## config.mk

```make
export PLATFORM = ihp-sg13g2
export DESIGN_NAME = mux_etiquetas_rr
export DESIGN_NICKNAME = d
export VERILOG_FILES = /design/src/rtl/mux_etiquetas_rr.sv
export SDC_FILE = /design/constraint.sdc
export NUM_CORES = 1
export LEC_CHECK = 0
export ABC_AREA = 1
export BUFFER_PORTS_ARGS = -buffer_cell sg13g2_buf_2
export CAP_MARGIN = 20
export CELL_PAD_IN_SITES_DETAIL_PLACEMENT = 0
export CELL_PAD_IN_SITES_GLOBAL_PLACEMENT = 2
export CORE_ASPECT_RATIO = 1.75
export CORE_MARGIN = 24
export CORE_UTILIZATION = 24
export DETAILED_ROUTE_END_ITERATION = 16
export MAX_ROUTING_LAYER = Metal4
export PLACE_DENSITY_LB_ADDON = 0.1
export SLEW_MARGIN = 20
export SYNTH_ARGS = -nofsm -noshare
export SYNTH_HDL_FRONTEND = slang
export SYNTH_SLANG_ARGS = --single-unit
export TNS_END_PERCENT = 30
```

## constraint.sdc

```tcl
create_clock -name CLK -period 1.3 [get_ports CLK]
set_input_delay 0.065 -clock CLK [delete_from_list [all_inputs] [get_ports CLK]]
set_output_delay 0.065 -clock CLK [all_outputs]
set_load 0.02 [all_outputs]
```

## src/rtl/mux_etiquetas_rr.sv

```systemverilog
// Registered N-channel tag selector with fixed or round-robin channel choice and valid/ready handshakes.
// Optional grant counter output enabled by defining MUX_ETIQUETAS_GRANT_CNT_EN.
module mux_etiquetas_rr #(
   parameter int K    = 8,
   parameter int N    = 4,
   parameter int SELW = $clog2(N)
) (
   input  logic              CLK,
   input  logic              RST,
   input  logic [N*K-1:0]    IN_DATA,
   input  logic [N-1:0]      IN_VALID,
   output logic [N-1:0]      IN_READY,
   input  logic              MODE,
   input  logic [SELW-1:0]   SEL,
   output logic [K-1:0]      O,
   output logic              O_VALID,
   input  logic              O_READY,
   output logic [SELW-1:0]   O_CH
`ifdef MUX_ETIQUETAS_GRANT_CNT_EN
   ,
   output logic [15:0]       GRANT_CNT
`endif
);

   typedef enum logic {EMPTY = 1'b0, FULL = 1'b1} state_t;

   state_t            r_state;
   state_t            w_state_nxt;
   logic [K-1:0]      r_o;
   logic [SELW-1:0]   r_ch;
   logic [SELW-1:0]   r_last;
   logic [K-1:0]      w_tag;
   logic [SELW-1:0]   w_win;
   logic              w_has;
   logic              w_load;
   logic              w_xfer;
   logic [2*N-1:0]    w_dbl;
   logic [2*N-1:0]    w_rot;

   // Winner selection: rotating a doubled valid vector puts channel LAST+1 at bit 0.
   always_comb begin
      int idx;
      w_has = 1'b0;
      w_win = '0;
      idx   = 0;
      w_dbl = {IN_VALID, IN_VALID};
      w_rot = w_dbl >> (int'(r_last) + 1);
      if (!MODE) begin
         for (int i = 0; i < N; i++) begin
            if (int'(SEL) == i && IN_VALID[i]) begin
               w_has = 1'b1;
               w_win = SELW'(i);
            end
         end
      end else begin
         for (int j = 0; j < N; j++) begin
            if (!w_has && w_rot[j]) begin
               w_has = 1'b1;
               idx   = (int'(r_last) + 1 + j) % N;
               w_win = idx[SELW-1:0];
            end
         end
      end
   end

   always_comb begin
      w_load = (r_state == EMPTY) || O_READY;
      w_xfer = w_load && w_has && !RST;
      w_tag  = '0;
      for (int i = 0; i < N; i++) begin
         IN_READY[i] = w_xfer && (int'(w_win) == i);
         if (int'(w_win) == i) w_tag = IN_DATA[i*K +: K];
      end
   end

   always_comb begin
      w_state_nxt = r_state;
      if (w_xfer)                          w_state_nxt = FULL;
      else if (r_state == FULL && O_READY) w_state_nxt = EMPTY;
   end

   always_ff @(posedge CLK) begin
      if (RST) begin
         r_state <= EMPTY;
         r_o     <= '0;
         r_ch    <= '0;
         r_last  <= SELW'(N - 1);
      end else begin
         r_state <= w_state_nxt;
         if (w_xfer) begin
            r_o  <= w_tag;
            r_ch <= w_win;
            if (MODE) r_last <= w_win;
         end
      end
   end

`ifdef MUX_ETIQUETAS_GRANT_CNT_EN
   logic [15:0] r_grant_cnt;

   always_ff @(posedge CLK) begin
      if (RST)
         r_grant_cnt <= '0;
      else if (r_state == FULL && O_READY && r_grant_cnt != 16'hFFFF)
         r_grant_cnt <= r_grant_cnt + 16'd1;
   end

   assign GRANT_CNT = r_grant_cnt;
`endif

   assign O       = r_o;
   assign O_CH    = r_ch;
   assign O_VALID = (r_state == FULL);

endmodule

```

# [Word level (Yosys, flattened, before mapping)]
# Index checks and enable logic that the tools add are counted.
[word_totals] register_bits=13 in_bits=42
[op_classes] n_addsub=4 eq_ne=6 n_shift=1 n_mux=26 bitwise=1 reduce_logical=23
[ops] cell="8-bit 2-to-1 mux" count=4
[ops] cell="1-bit 2-to-1 mux" count=15
[ops] cell="1-bit logical AND" count=14
[ops] cell="2-bit 2-to-1 mux" count=7
[ops] cell="2-bit equality test, second input constant" count=4
[ops] cell="8-bit by 3-bit right shift with 4-bit output" count=1
[ops] cell="2-bit adder, second input constant" count=3
[ops] cell="2-bit by 1-bit equality test with 1-bit output, second input constant" count=2
[ops] cell="1-bit logical NOT" count=4
[ops] cell="2-bit logical NOT" count=2
[ops] cell="2-bit by 1-bit adder with 3-bit output, second input constant" count=1
[ops] cell="2-bit AND reduction" count=1
[ops] cell="2-bit nonzero test" count=1
[ops] cell="1-bit logical OR" count=1
[ops] cell="1-bit inverter" count=1

# [Logic depth before layout (Yosys ltp)]
# Gate-level depths: netlist of the first run.
[logic_depth] depth_word=21 mapped_depth=15 depth_no_buf=15

# [Worst setup path after synthesis of the first run]
# No wires, ideal clock.
[synth_timing] path_kind="register to register" from="reg r_last[0]" to="reg r_o[3] (netlist: O[3])" setup_ns=0.120 arrival_ns=1.177 path_slack_ns=0.002 stages_incl_launch_ff=15 period_less_slack_ns=1.298 path_cell_list="dfrbpq_1 inv_4 nand2_2 nand3_1 nand2_2 nor2_1 nor2_1 nor2b_2 nand2_2 nand2_2 buf_4 nand3_1 nand3_1 nor2b_1 nor2_1"
[synth_via] elab_chain_cells=21 word_cells_on_any_way=34 cone_classes="add/sub: 4; eq/ne: 3; shift: 1; mux: 17; reduce/logical: 9"
[synth_rtl] element="start, declared" line_no="31" rtl="logic [SELW-1:0] r_last;"
[synth_rtl] element="start signal, assigned" line_no="87" rtl="r_last <= SELW'(N - 1);"
[synth_rtl] element="start signal, assigned" line_no="93" rtl="if (MODE) r_last <= w_win;"
[synth_rtl] element="2-bit by 1-bit adder with 3-bit output (*)" line_no="59" rtl="idx = (int'(r_last) + 1 + j) % N;"
[synth_rtl] element="8-bit by 3-bit right shift with 4-bit output" line_no="47" rtl="w_rot = w_dbl >> (int'(r_last) + 1);"
[synth_rtl] element="1-bit 2-to-1 mux" line_no="57" rtl="if (!w_has && w_rot[j]) begin"
[synth_rtl] element="1-bit 2-to-1 mux" line_no="48" rtl="if (!MODE) begin"
[synth_rtl] element="1-bit logical NOT" line_no="57"
[synth_rtl] element="1-bit logical AND" line_no="57"
[synth_rtl] element="1-bit 2-to-1 mux" line_no="57"
[synth_rtl] element="1-bit 2-to-1 mux" line_no="48"
[synth_rtl] element="[... 2 more ...]"
[synth_rtl] element="1-bit 2-to-1 mux" line_no="57"
[synth_rtl] element="1-bit 2-to-1 mux" line_no="48"
[synth_rtl] element="1-bit logical NOT" line_no="57"
[synth_rtl] element="1-bit logical AND" line_no="57"
[synth_rtl] element="2-bit 2-to-1 mux" line_no="57"
[synth_rtl] element="2-bit 2-to-1 mux" line_no="48"
[synth_rtl] element="2-bit logical NOT" line_no="72" rtl="if (int'(w_win) == i) w_tag = IN_DATA[i*K +: K];"
[synth_rtl] element="8-bit 2-to-1 mux (4 in series)" line_no="72"
[synth_rtl] element="end signal, assigned" line_no="91" rtl="r_o <= w_tag;"
[synth_rtl] element="end, declared" line_no="29" rtl="logic [K-1:0] r_o;"
# Every way passes the cells marked *; elsewhere a longest branch is shown, timed or not. The select of a mux whose other input is x is not followed.
# A chain may end at the register's enable or synchronous reset.

# [Worst setup path after layout of the first run]
[layout_timing] from="reg r_last[0]" to="out IN_READY[3]"
[layout_via] elab_chain_cells=19 word_cells_on_any_way=28 cone_classes="add/sub: 4; eq/ne: 1; shift: 1; mux: 13; reduce/logical: 9"
[layout_rtl] element="2-bit by 1-bit adder with 3-bit output (*)" line_no="59"
[layout_rtl] element="8-bit by 3-bit right shift with 4-bit output" line_no="47"
[layout_rtl] element="1-bit 2-to-1 mux" line_no="57"
[layout_rtl] element="1-bit 2-to-1 mux" line_no="48"
[layout_rtl] element="1-bit logical NOT" line_no="57"
[layout_rtl] element="1-bit logical AND" line_no="57"
[layout_rtl] element="1-bit 2-to-1 mux" line_no="57"
[layout_rtl] element="1-bit 2-to-1 mux" line_no="48"
[layout_rtl] element="[... 2 more ...]"
[layout_rtl] element="1-bit 2-to-1 mux" line_no="57"
[layout_rtl] element="1-bit 2-to-1 mux" line_no="48"
[layout_rtl] element="1-bit logical NOT" line_no="57"
[layout_rtl] element="1-bit logical AND" line_no="57"
[layout_rtl] element="1-bit 2-to-1 mux" line_no="57"
[layout_rtl] element="1-bit 2-to-1 mux" line_no="48"
[layout_rtl] element="1-bit logical AND (2 in series)" line_no="68" rtl="w_xfer = w_load && w_has && !RST;"
[layout_rtl] element="1-bit logical AND (*)" line_no="71" rtl="IN_READY[i] = w_xfer && (int'(w_win) == i);"
[layout_rtl] element="end, declared" line_no="12" rtl="output logic [N-1:0] IN_READY,"
# Marks and branches as above.

==> impl_metrics.env, run 1 <==
export IMPL_nNetsFinal=345
export IMPL_clock_sinks=13
export IMPL_p_seq_share_pct=46.0
export IMPL_routed_wl_um=7020
export IMPL_drt_initial_drc_count=74
export IMPL_p_sw_share_pct=29.8
export IMPL_criticalPathCategory="reg2out"
export IMPL_pwr_share_clk_pct=14.0
export IMPL_fillers=582
export IMPL_die_y_um=170
export IMPL_drive_gt1_share_pct=34.8
export IMPL_design_area_sq_um=3250
export IMPL_grt_setup_unrepaired="yes"
export IMPL_p_switching_mw=0.404
export IMPL_skew_ns=0.00829
export IMPL_maxUsedRoutingLayer="Metal4"
export IMPL_grt_max_degree=9
export IMPL_portBuffers=56
export IMPL_power_density_nw_per_um2=417
export IMPL_violations="negative setup slack"
export IMPL_layout_common_cells="buf_2 (62), buf_1 (43), nand3_1 (37)"
export IMPL_startpoint_type="flip-flop"
export IMPL_worstPathRequired_ns=1.24
export IMPL_grt_pass1_wl_um=10600
export IMPL_ys_warn_count=1
export IMPL_dr_wl_metal3_um=2400
export IMPL_dr_wl_metal4_um=178
export IMPL_antenna_found_initial=0
export IMPL_area_delta_synth_final_pct=60.3
export IMPL_yosys_cell_types_count=23
export IMPL_drtAntennaViolNets=0
export IMPL_drv_fanout=0
export IMPL_cts_max_level=1
export IMPL_status="finished, violations left"
export IMPL_end_kind="primary output"
export IMPL_detailedRoute_firstPassIterationCount=4
export IMPL_drt_metal2_wl_um=4440
export IMPL_netlist_area_sq_um=2020
export IMPL_cap_viol_max_count=0
export IMPL_clk_latency_ns=0.18
export IMPL_post_route_period_util_pct=117
export IMPL_die_area_sq_um=19900
export IMPL_fp_coreArea_sq_um=8100
export IMPL_cts_tree="done"
export IMPL_p_total_mw=1.36
export IMPL_ys_seq_area_share_pct=31.5
export IMPL_via_count=1482
export IMPL_drc=0
export IMPL_grt_usage_pct=6.90
export IMPL_synthCells=176
export IMPL_tightest_slew_ns=0.191
export IMPL_viasPerCell=4.91
export IMPL_pre_cts_slack_ns=-0.203
export IMPL_multiInputGateArea_sq_um=1300
export IMPL_report_final_slew_viol_count=0
export IMPL_min_path_type="in2reg"
export IMPL_relSlewSlack_pct=92.4
export IMPL_clkTransAtPathRegs_ns=0.06
export IMPL_dp_hpwl_um=5960
export IMPL_final_util_pct=40.1
export IMPL_intPower_mw=0.950
export IMPL_arrival_ns=1.46
export IMPL_p_comb_share_pct=40.0
export IMPL_place_area_sq_um=2920
export IMPL_cts_buffers=3
export IMPL_finalHoldViolCount=0
export IMPL_place_congestion=0.643
export IMPL_grt_overflow_total=0
export IMPL_leakage_nw=312
export IMPL_ir_drop_mv=8.38
export IMPL_finalSetupViolations=16
export IMPL_timing_fmax_mhz=658
export IMPL_grt_pass1_vias=1564
export IMPL_cp_max_fo=8
export IMPL_ios=57
export IMPL_rows=31
export IMPL_min_period_ns=1.52
export IMPL_die_width_um=117
export IMPL_wl_per_cell_um=23.2
export IMPL_ys_ff_latch=13
export IMPL_clockRootBuffer="buf_4"
export IMPL_diodes=0
export IMPL_cts_path_max_buffers=2
export IMPL_tns_ns=-2.68
export IMPL_final_common_cell="buf_2"
export IMPL_regArea_sq_um=640
export IMPL_nWellTaps=0
export IMPL_avgSynthCellArea_sq_um=11.5
export IMPL_start_util_pct=25.0
export IMPL_worst_slack_ns=-0.220
-- worst max-delay path, stage by stage, from the launching register on --
cell and delay, ns:
dfrbpq_2 0.24, inv_4 0.05, nand2_2 0.03, nand3_1 0.16
buf_1 0.11, buf_1 0.06, a21oi_1 0.06, a21oi_1 0.10
a21oi_2 0.11, buf_8 0.11, nand2_1 0.07, nor2_1 0.07
buf_2 0.11
-- Yosys cell counts --
cell,instances,area [sq um]
inv_1,14,76.2
nor3_1,5,45.4
o21ai_1,4,36.3
nand2_1,33,240
buf_4,2,29.0
nor2b_1,11,99.8
buf_1,2,14.5
tiehi,1,7.26
nand2_2,6,65.3
dfrbpq_1,13,637
xnor2_1,1,14.5
nor2b_2,1,12.7
inv_2,1,7.26
a21o_1,1,12.7
a21oi_1,17,154
nand3_1,37,336
nand4_1,1,10.9
nor2_2,1,10.9
a21oi_2,2,29.0
nor3_2,1,16.3
or4_1,1,14.5
inv_4,1,10.9
nor2_1,20,145
-- final timing paths --
path / from / to / slack [ns] / cells after the start
hold / removal: RST / O_CH[1]$_SDFFE_PP0P_ / 0.07 / 2
setup / recovery: r_last[0]$_SDFFE_PP1P_ / IN_READY[3] / -0.22 / 12
setup reg to reg: r_last[0]$_SDFFE_PP1P_ / O[3]$_SDFFE_PP0P_ / -0.20 / 16
hold reg to reg: O_CH[0]$_SDFFE_PP0P_ / O_CH[0]$_SDFFE_PP0P_ / 0.31 / 2
-- kinds of logic (layout without fill, tap and decap cells) --
family | Yosys count | in the layout | synth area share [%]
AO/OA/AOI/OAI | 24 | 24 | 11.5
XOR/XNOR | 1 | 1 | 0.717
buffers and inverters | 20 | 134 | 6.81
flip-flops | 13 | 13 | 31.5
other | 1 | 13 | 0.358
AND/OR/NAND/NOR | 117 | 117 | 49.2
-- power groups by stage --
stage,registers [mW],clock network [mW],logic (mW)
6_report,0.623,0.190,0.543
5_1_grt,0.626,0.216,0.603
4_1_cts,0.621,0.203,0.522
3_5_place_dp,0.629,0,0.478
3_3_place_gp,0.629,0,0.481
2_1_floorplan,0.656,0,0.220
-- stage by stage --
step / hold WS, ns / instances
after floorplan: 0.118 / 188
after global placement: 0.266 / 278
after detailed placement: 0.265 / 278
after CTS: 0.0726 / 299
after global routing: 0.0789 / 302
final: 0.0730 / 302
-- state kept, by name (all words and copies together) (netlist names) --
| name | cells |
|---|---|
| r_last | 2 |
| O_VALID | 1 |
| O | 8 |
| O_CH | 2 |
-- layer usage --
metal | track usage, % | up-vias
Metal1 | - | 834
Metal4 | 0 | 0
Metal2 | 14.8 | 620
Metal5 | - | -
Metal3 | 6.12 | 28
-- cell type report --
type / count / share of cell area (%)
multi-input combinational: 142 / 39.9
sequential: 13 / 19.7
clock buffer: 3 / 1.34
tie: 13 / 2.91
inverter: 16 / 3.02
timing repair buffer: 114 / 32.9
clock inverter: 1 / 0.168
-- timing repair --
| action | 4_1_cts | 5_1_grt |
|---|---|---|
| gates resized for setup | 15 | 12 |
| setup endpoints to repair | 17 | 17 |
| endpoints found under the hold margin | 0 | 0 |
| setup buffers | 17 | 5 |
| hold buffers | 0 | 0 |
| pin swaps | 10 | 15 |
No activity file was read; power rests on OpenSTA's default activity.
==> run 2, diff against run 1 <==
CTS_CLUSTER_SIZE = 7   (was default)
PLACE_DENSITY = 0.8   (was default)
PLACE_DENSITY_LB_ADDON = default   (was 0.1)
==> impl_metrics.env, run 2 (synthesis gave the netlist of run 1 again) <==
export IMPL_end_kind="primary output"
export IMPL_worstPathRequired_ns=1.24
export IMPL_r2r_cells=15
export IMPL_power_density_nw_per_um2=415
export IMPL_viasPerCell=4.86
export IMPL_die_width_um=117
export IMPL_drc=0
export IMPL_area_delta_synth_final_pct=59.2
export IMPL_clk_latency_ns=0.18
export IMPL_largest_reg_flops=8
export IMPL_min_path_type="in2reg"
export IMPL_criticalPathCategory="reg2out"
export IMPL_dr_wl_metal4_um=35
export IMPL_tightest_slew_ns=0.186
export IMPL_skew_ns=0.00151
export IMPL_finalHoldViolCount=0
export IMPL_cap_viol_max_count=0
export IMPL_start_util_pct=25.0
export IMPL_startpoint_type="flip-flop"
export IMPL_drv_fanout=0
export IMPL_status="finished, violations left"
export IMPL_fp_coreArea_sq_um=8100
export IMPL_cp_max_fo=8
export IMPL_grt_max_degree=9
export IMPL_die_y_um=170
export IMPL_dr_wl_metal3_um=2400
export IMPL_rows=31
export IMPL_hp_start="RST"
export IMPL_cts_tree="done"
export IMPL_report_final_slew_viol_count=0
export IMPL_clock_sinks=13
export IMPL_clkTransAtPathRegs_ns=0.05
export IMPL_cts_max_level=1
export IMPL_final_common_cell="buf_2"
export IMPL_grt_pass1_wl_um=10000
export IMPL_antenna_found_initial=0
export IMPL_min_period_ns=1.50
export IMPL_regArea_sq_um=640
export IMPL_grt_setup_unrepaired="yes"
export IMPL_drtAntennaViolNets=0
export IMPL_hold_end="O_CH[1]$_SDFFE_PP0P_"
export IMPL_ios=57
export IMPL_reg2reg_to="O[4]$_SDFFE_PP0P_"
export IMPL_grt_usage_pct=6.40
export IMPL_detailedRoute_firstPassIterationCount=4
export IMPL_portBuffers=56
export IMPL_cts_buffers=3
export IMPL_leakage_nw=312
export IMPL_grt_overflow_total=0
export IMPL_nNetsFinal=342
export IMPL_ir_drop_mv=5.45
export IMPL_cts_path_max_buffers=2
export IMPL_place_congestion=0.628
export IMPL_violations="negative setup slack"
export IMPL_whs_ns=0.0583
export IMPL_post_route_period_util_pct=115
export IMPL_holdPathStages=2
export IMPL_wl_per_cell_um=22.2
export IMPL_worst_slack_ns=-0.195
export IMPL_timing_fmax_mhz=669
export IMPL_diodes=0
export IMPL_grt_pass1_vias=1525
export IMPL_dp_hpwl_um=5620
export IMPL_drt_initial_drc_count=58
export IMPL_multiInputGateArea_sq_um=1310
export IMPL_drive_gt1_share_pct=35.5
export IMPL_arrival_ns=1.43
export IMPL_holdBufCountCts=0
export IMPL_ff2ff_setup_slack_ns=-0.14
export IMPL_drt_metal2_wl_um=4210
export IMPL_via_count=1452
export IMPL_fillers=588
export IMPL_nWellTaps=0
export IMPL_relSlewSlack_pct=92.6
export IMPL_clockRootBuffer="buf_4"
export IMPL_die_area_sq_um=19900
export IMPL_layout_common_cells="buf_2 (58), buf_1 (43), nand3_1 (37)"
export IMPL_finalSetupViolations=13
export IMPL_routed_wl_um=6650
export IMPL_final_util_pct=39.8
export IMPL_r2r_start="r_last[0]$_SDFFE_PP1P_"
export IMPL_maxUsedRoutingLayer="Metal4"
[run 2: cell count changes in the layout (fill, tap and decap cells not counted)]
cell / delta
nor2b_1: -1
nor2b_2: +1
buf_4: +3
nand2_1: -1
buf_2: -4
nand2_2: +1
buf_8: -2
a21oi_2: +2
a21oi_1: -2
[run 2: timing repair]
action,CTS,global route
setup endpoints to repair,17,17
gates resized for setup,18,14
pin swaps,12,6
setup buffers,13,3
[run 2: final cells by class]
| class | instances | share of cell area [%] |
|---|---|---|
| clock inverters | 1 | 0.169 |
| multi-input cells | 142 | 40.7 |
| tie cells | 13 | 2.93 |
| repair buffers | 111 | 31.9 |
| clock buffers | 3 | 1.35 |
| inverters | 16 | 3.04 |
| flip-flops and latches | 13 | 19.9 |
[run 2: stage by stage]
step	TNS [ns]	worst slack (ns)	instance area, sq um	cells	total power, mW
after CTS	-1.77	-0.172	3140	296	1.32
after detailed placement	-1.48	-0.167	2890	279	1.09
after global placement	-1.26	-0.144	2890	279	1.09
after floorplan	0	0.00227	2110	188	0.876
after global routing	-3.79	-0.304	3220	299	1.42
final	-1.77	-0.195	3220	299	1.34
[run 2: worst max-delay path, cell delays in order (launching register included)]
cell	delay, ns
dfrbpq_2	0.23
inv_4	0.04
nand2_2	0.03
nand3_1	0.13
buf_1	0.10
o21ai_1	0.10
nor2_2	0.05
nor2b_2	0.09
nand2_2	0.03
nand2_2	0.11
buf_1	0.11
nor2_2	0.10
buf_8	0.10
[run 2: routing by layer]
metal	track usage, %	vias up
Metal5	-	-
Metal4	0	0
Metal1	-	826
Metal3	5.92	10
Metal2	13.4	616
[run 2: worst max-delay path by stage]
stage	start	endpoint	cells after the start
2_1_floorplan	r_last[0]$_SDFFE_PP1P_	O[3]$_SDFFE_PP0P_	14
3_3_place_gp	r_last[0]$_SDFFE_PP1P_	O[2]$_SDFFE_PP0P_	14
3_5_place_dp	r_last[0]$_SDFFE_PP1P_	O[2]$_SDFFE_PP0P_	14
4_1_cts	r_last[0]$_SDFFE_PP1P_	IN_READY[3]	12
5_1_grt	r_last[0]$_SDFFE_PP1P_	IN_READY[1]	13
6_report	r_last[0]$_SDFFE_PP1P_	IN_READY[3]	12
[run 2: power by group]
group	internal, mW	total [mW]	switching, mW
combinational	0.248	0.533	0.285
sequential	0.603	0.623	0.0201
clock	0.0877	0.182	0.0937
total	0.939	1.34	0.399
==> run 3, diff against run 2 <==
--- a/constraint.sdc
+++ b/constraint.sdc
@@ -3,2 +3,2 @@
 set_output_delay 0.065 -clock CLK [all_outputs]
-set_load 0.02 [all_outputs]
+set_load 0.1 [all_outputs]
==> impl_metrics.env, run 3 (synthesis gave the netlist of run 1 again) <==
export IMPL_status="finished, violations left"
export IMPL_drt_initial_drc_count=79
export IMPL_timing_fmax_mhz=663
export IMPL_grt_setup_unrepaired="yes"
export IMPL_die_y_um=170
export IMPL_start_util_pct=25.0
export IMPL_crit_chain="inv_4 -> nand2_2 -> nand3_1 -> nand2_2 -> nor2_2 -> nor2_2 -> nor2b_2 -> nand2_2 -> nand2_2 -> buf_2 -> nand2_2 -> nor2_2 -> buf_16"
export IMPL_post_route_period_util_pct=116
export IMPL_place_area_sq_um=3070
export IMPL_wl_per_cell_um=22.0
export IMPL_grt_overflow_total=0
export IMPL_largest_reg_flops=8
export IMPL_ff2ff_setup_slack_ns=-0.16
export IMPL_cts_max_level=1
export IMPL_clk_latency_ns=0.18
export IMPL_critical_path_max_stage_delay_ns=0.23
export IMPL_end_kind="primary output"
export IMPL_startpoint_type="flip-flop"
export IMPL_fin_cells=306
export IMPL_via_count=1503
export IMPL_design_area_sq_um=3420
export IMPL_holdBufCountCts=0
export IMPL_leakage_nw=302
export IMPL_die_width_um=117
export IMPL_nNetsFinal=349
export IMPL_crit_slowest_cell="dfrbpq_2"
export IMPL_violations="negative setup slack"
export IMPL_power_density_nw_per_um2=455
export IMPL_drc=0
export IMPL_cpMostUsedCell="nand2_2"
export IMPL_area_delta_synth_final_pct=68.7
export IMPL_report_final_slew_viol_count=0
export IMPL_rows=31
export IMPL_grt_pass1_wl_um=10300
export IMPL_diodes=0
export IMPL_viasPerCell=4.91
export IMPL_layout_common_cells="buf_2 (64), buf_1 (45), nand3_1 (37)"
export IMPL_worstPathRequired_ns=1.24
export IMPL_cts_tree="done"
export IMPL_skew_ns=0.00458
export IMPL_cts_buffers=3
export IMPL_min_period_ns=1.51
export IMPL_place_congestion=0.634
export IMPL_cts_path_max_buffers=2
export IMPL_worst_slack_ns=-0.208
export IMPL_grt_usage_pct=6.63
export IMPL_dp_hpwl_um=5670
export IMPL_fp_coreArea_sq_um=8100
export IMPL_die_area_sq_um=19900
export IMPL_min_path_type="in2reg"
export IMPL_relSlewSlack_pct=91.0
export IMPL_arrival_ns=1.44
export IMPL_grt_max_degree=9
export IMPL_ios=57
export IMPL_cap_viol_max_count=0
export IMPL_tightest_slew_ns=0.226
export IMPL_clock_sinks=13
export IMPL_clockRootBuffer="buf_4"
export IMPL_drive_gt1_share_pct=38.9
export IMPL_routed_wl_um=6730
export IMPL_finalSetupViolations=16
export IMPL_detailedRoute_firstPassIterationCount=4
export IMPL_final_common_cell="buf_2"
export IMPL_nWellTaps=0
export IMPL_finalHoldViolCount=0
export IMPL_drtAntennaViolNets=0
export IMPL_portBuffers=56
export IMPL_cp_max_fo=6
export IMPL_grt_pass1_vias=1588
export IMPL_antenna_found_initial=0
export IMPL_criticalPathCategory="reg2out"
export IMPL_ir_drop_mv=5.27
export IMPL_dp_cells=281
export IMPL_drv_fanout=0
export IMPL_clkTransAtPathRegs_ns=0.05
-- run 3: changes by cell type in the layout (fill, tap and decap cells not counted), moves of 3 or more --
| cell | previous run | this run |
|---|---|---|
| buf_2 | 58 | 64 |
| buf_16 | 0 | 4 |
| nand2_1 | 24 | 20 |
| nand2_2 | 15 | 19 |
| buf_4 | 8 | 5 |
-- run 3: worst paths after layout --
kind,from,end,cells after the start
worst max register to register,r_last[0]$_SDFFE_PP1P_,O[3]$_SDFFE_PP0P_,17
worst min register to register,O_CH[0]$_SDFFE_PP0P_,O_CH[0]$_SDFFE_PP0P_,2
worst min-delay path,RST,O_CH[1]$_SDFFE_PP0P_,2
worst max-delay path,r_last[0]$_SDFFE_PP1P_,IN_READY[1],13
-- run 3: area by class of cell --
| type | instances | area, sq um |
|---|---|---|
| tie cells | 13 | 94.3 |
| inverters | 16 | 99.8 |
| clock buffers | 3 | 43.5 |
| flip-flops and latches | 13 | 640 |
| fillers | 587 | 4680 |
| repair buffers | 118 | 1190 |
| clock inverters | 1 | 5.44 |
| multi-input cells | 142 | 1340 |
-- run 3: critical path, delay by kind of cell, from the launching register on --
kind	cells	cell delay, ns
flip-flops	1	0.23
AND/OR/NAND/NOR	10	0.76
buffers and inverters	3	0.25
-- run 3: metrics by stage --
step | TNS (ns) | utilization (%) | setup slack, ns | hold slack (ns) | total power [mW]
2_1_floorplan | -0.0701 | - | -0.0270 | 0.118 | 1.06
3_3_place_gp | -1.10 | 37.9 | -0.136 | 0.251 | 1.29
3_5_place_dp | -1.24 | 37.9 | -0.148 | 0.256 | 1.30
4_1_cts | -2.07 | 40.7 | -0.207 | 0.0646 | 1.53
5_1_grt | -3.88 | 42.2 | -0.320 | 0.0607 | 1.64
6_report | -2.07 | 42.2 | -0.208 | 0.0643 | 1.55
-- run 3: power breakdown --
group	total (mW)	switching (mW)	internal (mW)
Combinational	0.747	0.465	0.282
Clock	0.184	0.0962	0.0878
Sequential	0.624	0.0203	0.603
-- run 3: what timing repair did --
action,4_1_cts,5_1_grt
resized for setup,15,19
endpoints found under the setup margin,17,17
setup buffers,16,7
pin swaps,13,6
-- run 3: routing by layer --
| layer | share of wire, % | wire (um) | up-vias | track usage (%) |
|---|---|---|---|---|
| Metal3 | 37 | 2520 | 23 | 6.30 |
| Metal1 | - | - | 841 | - |
| Metal5 | 0 | 0 | - | - |
| Metal4 | 1.5 | 98 | 0 | 0 |
| Metal2 | 61 | 4120 | 639 | 13.7 |
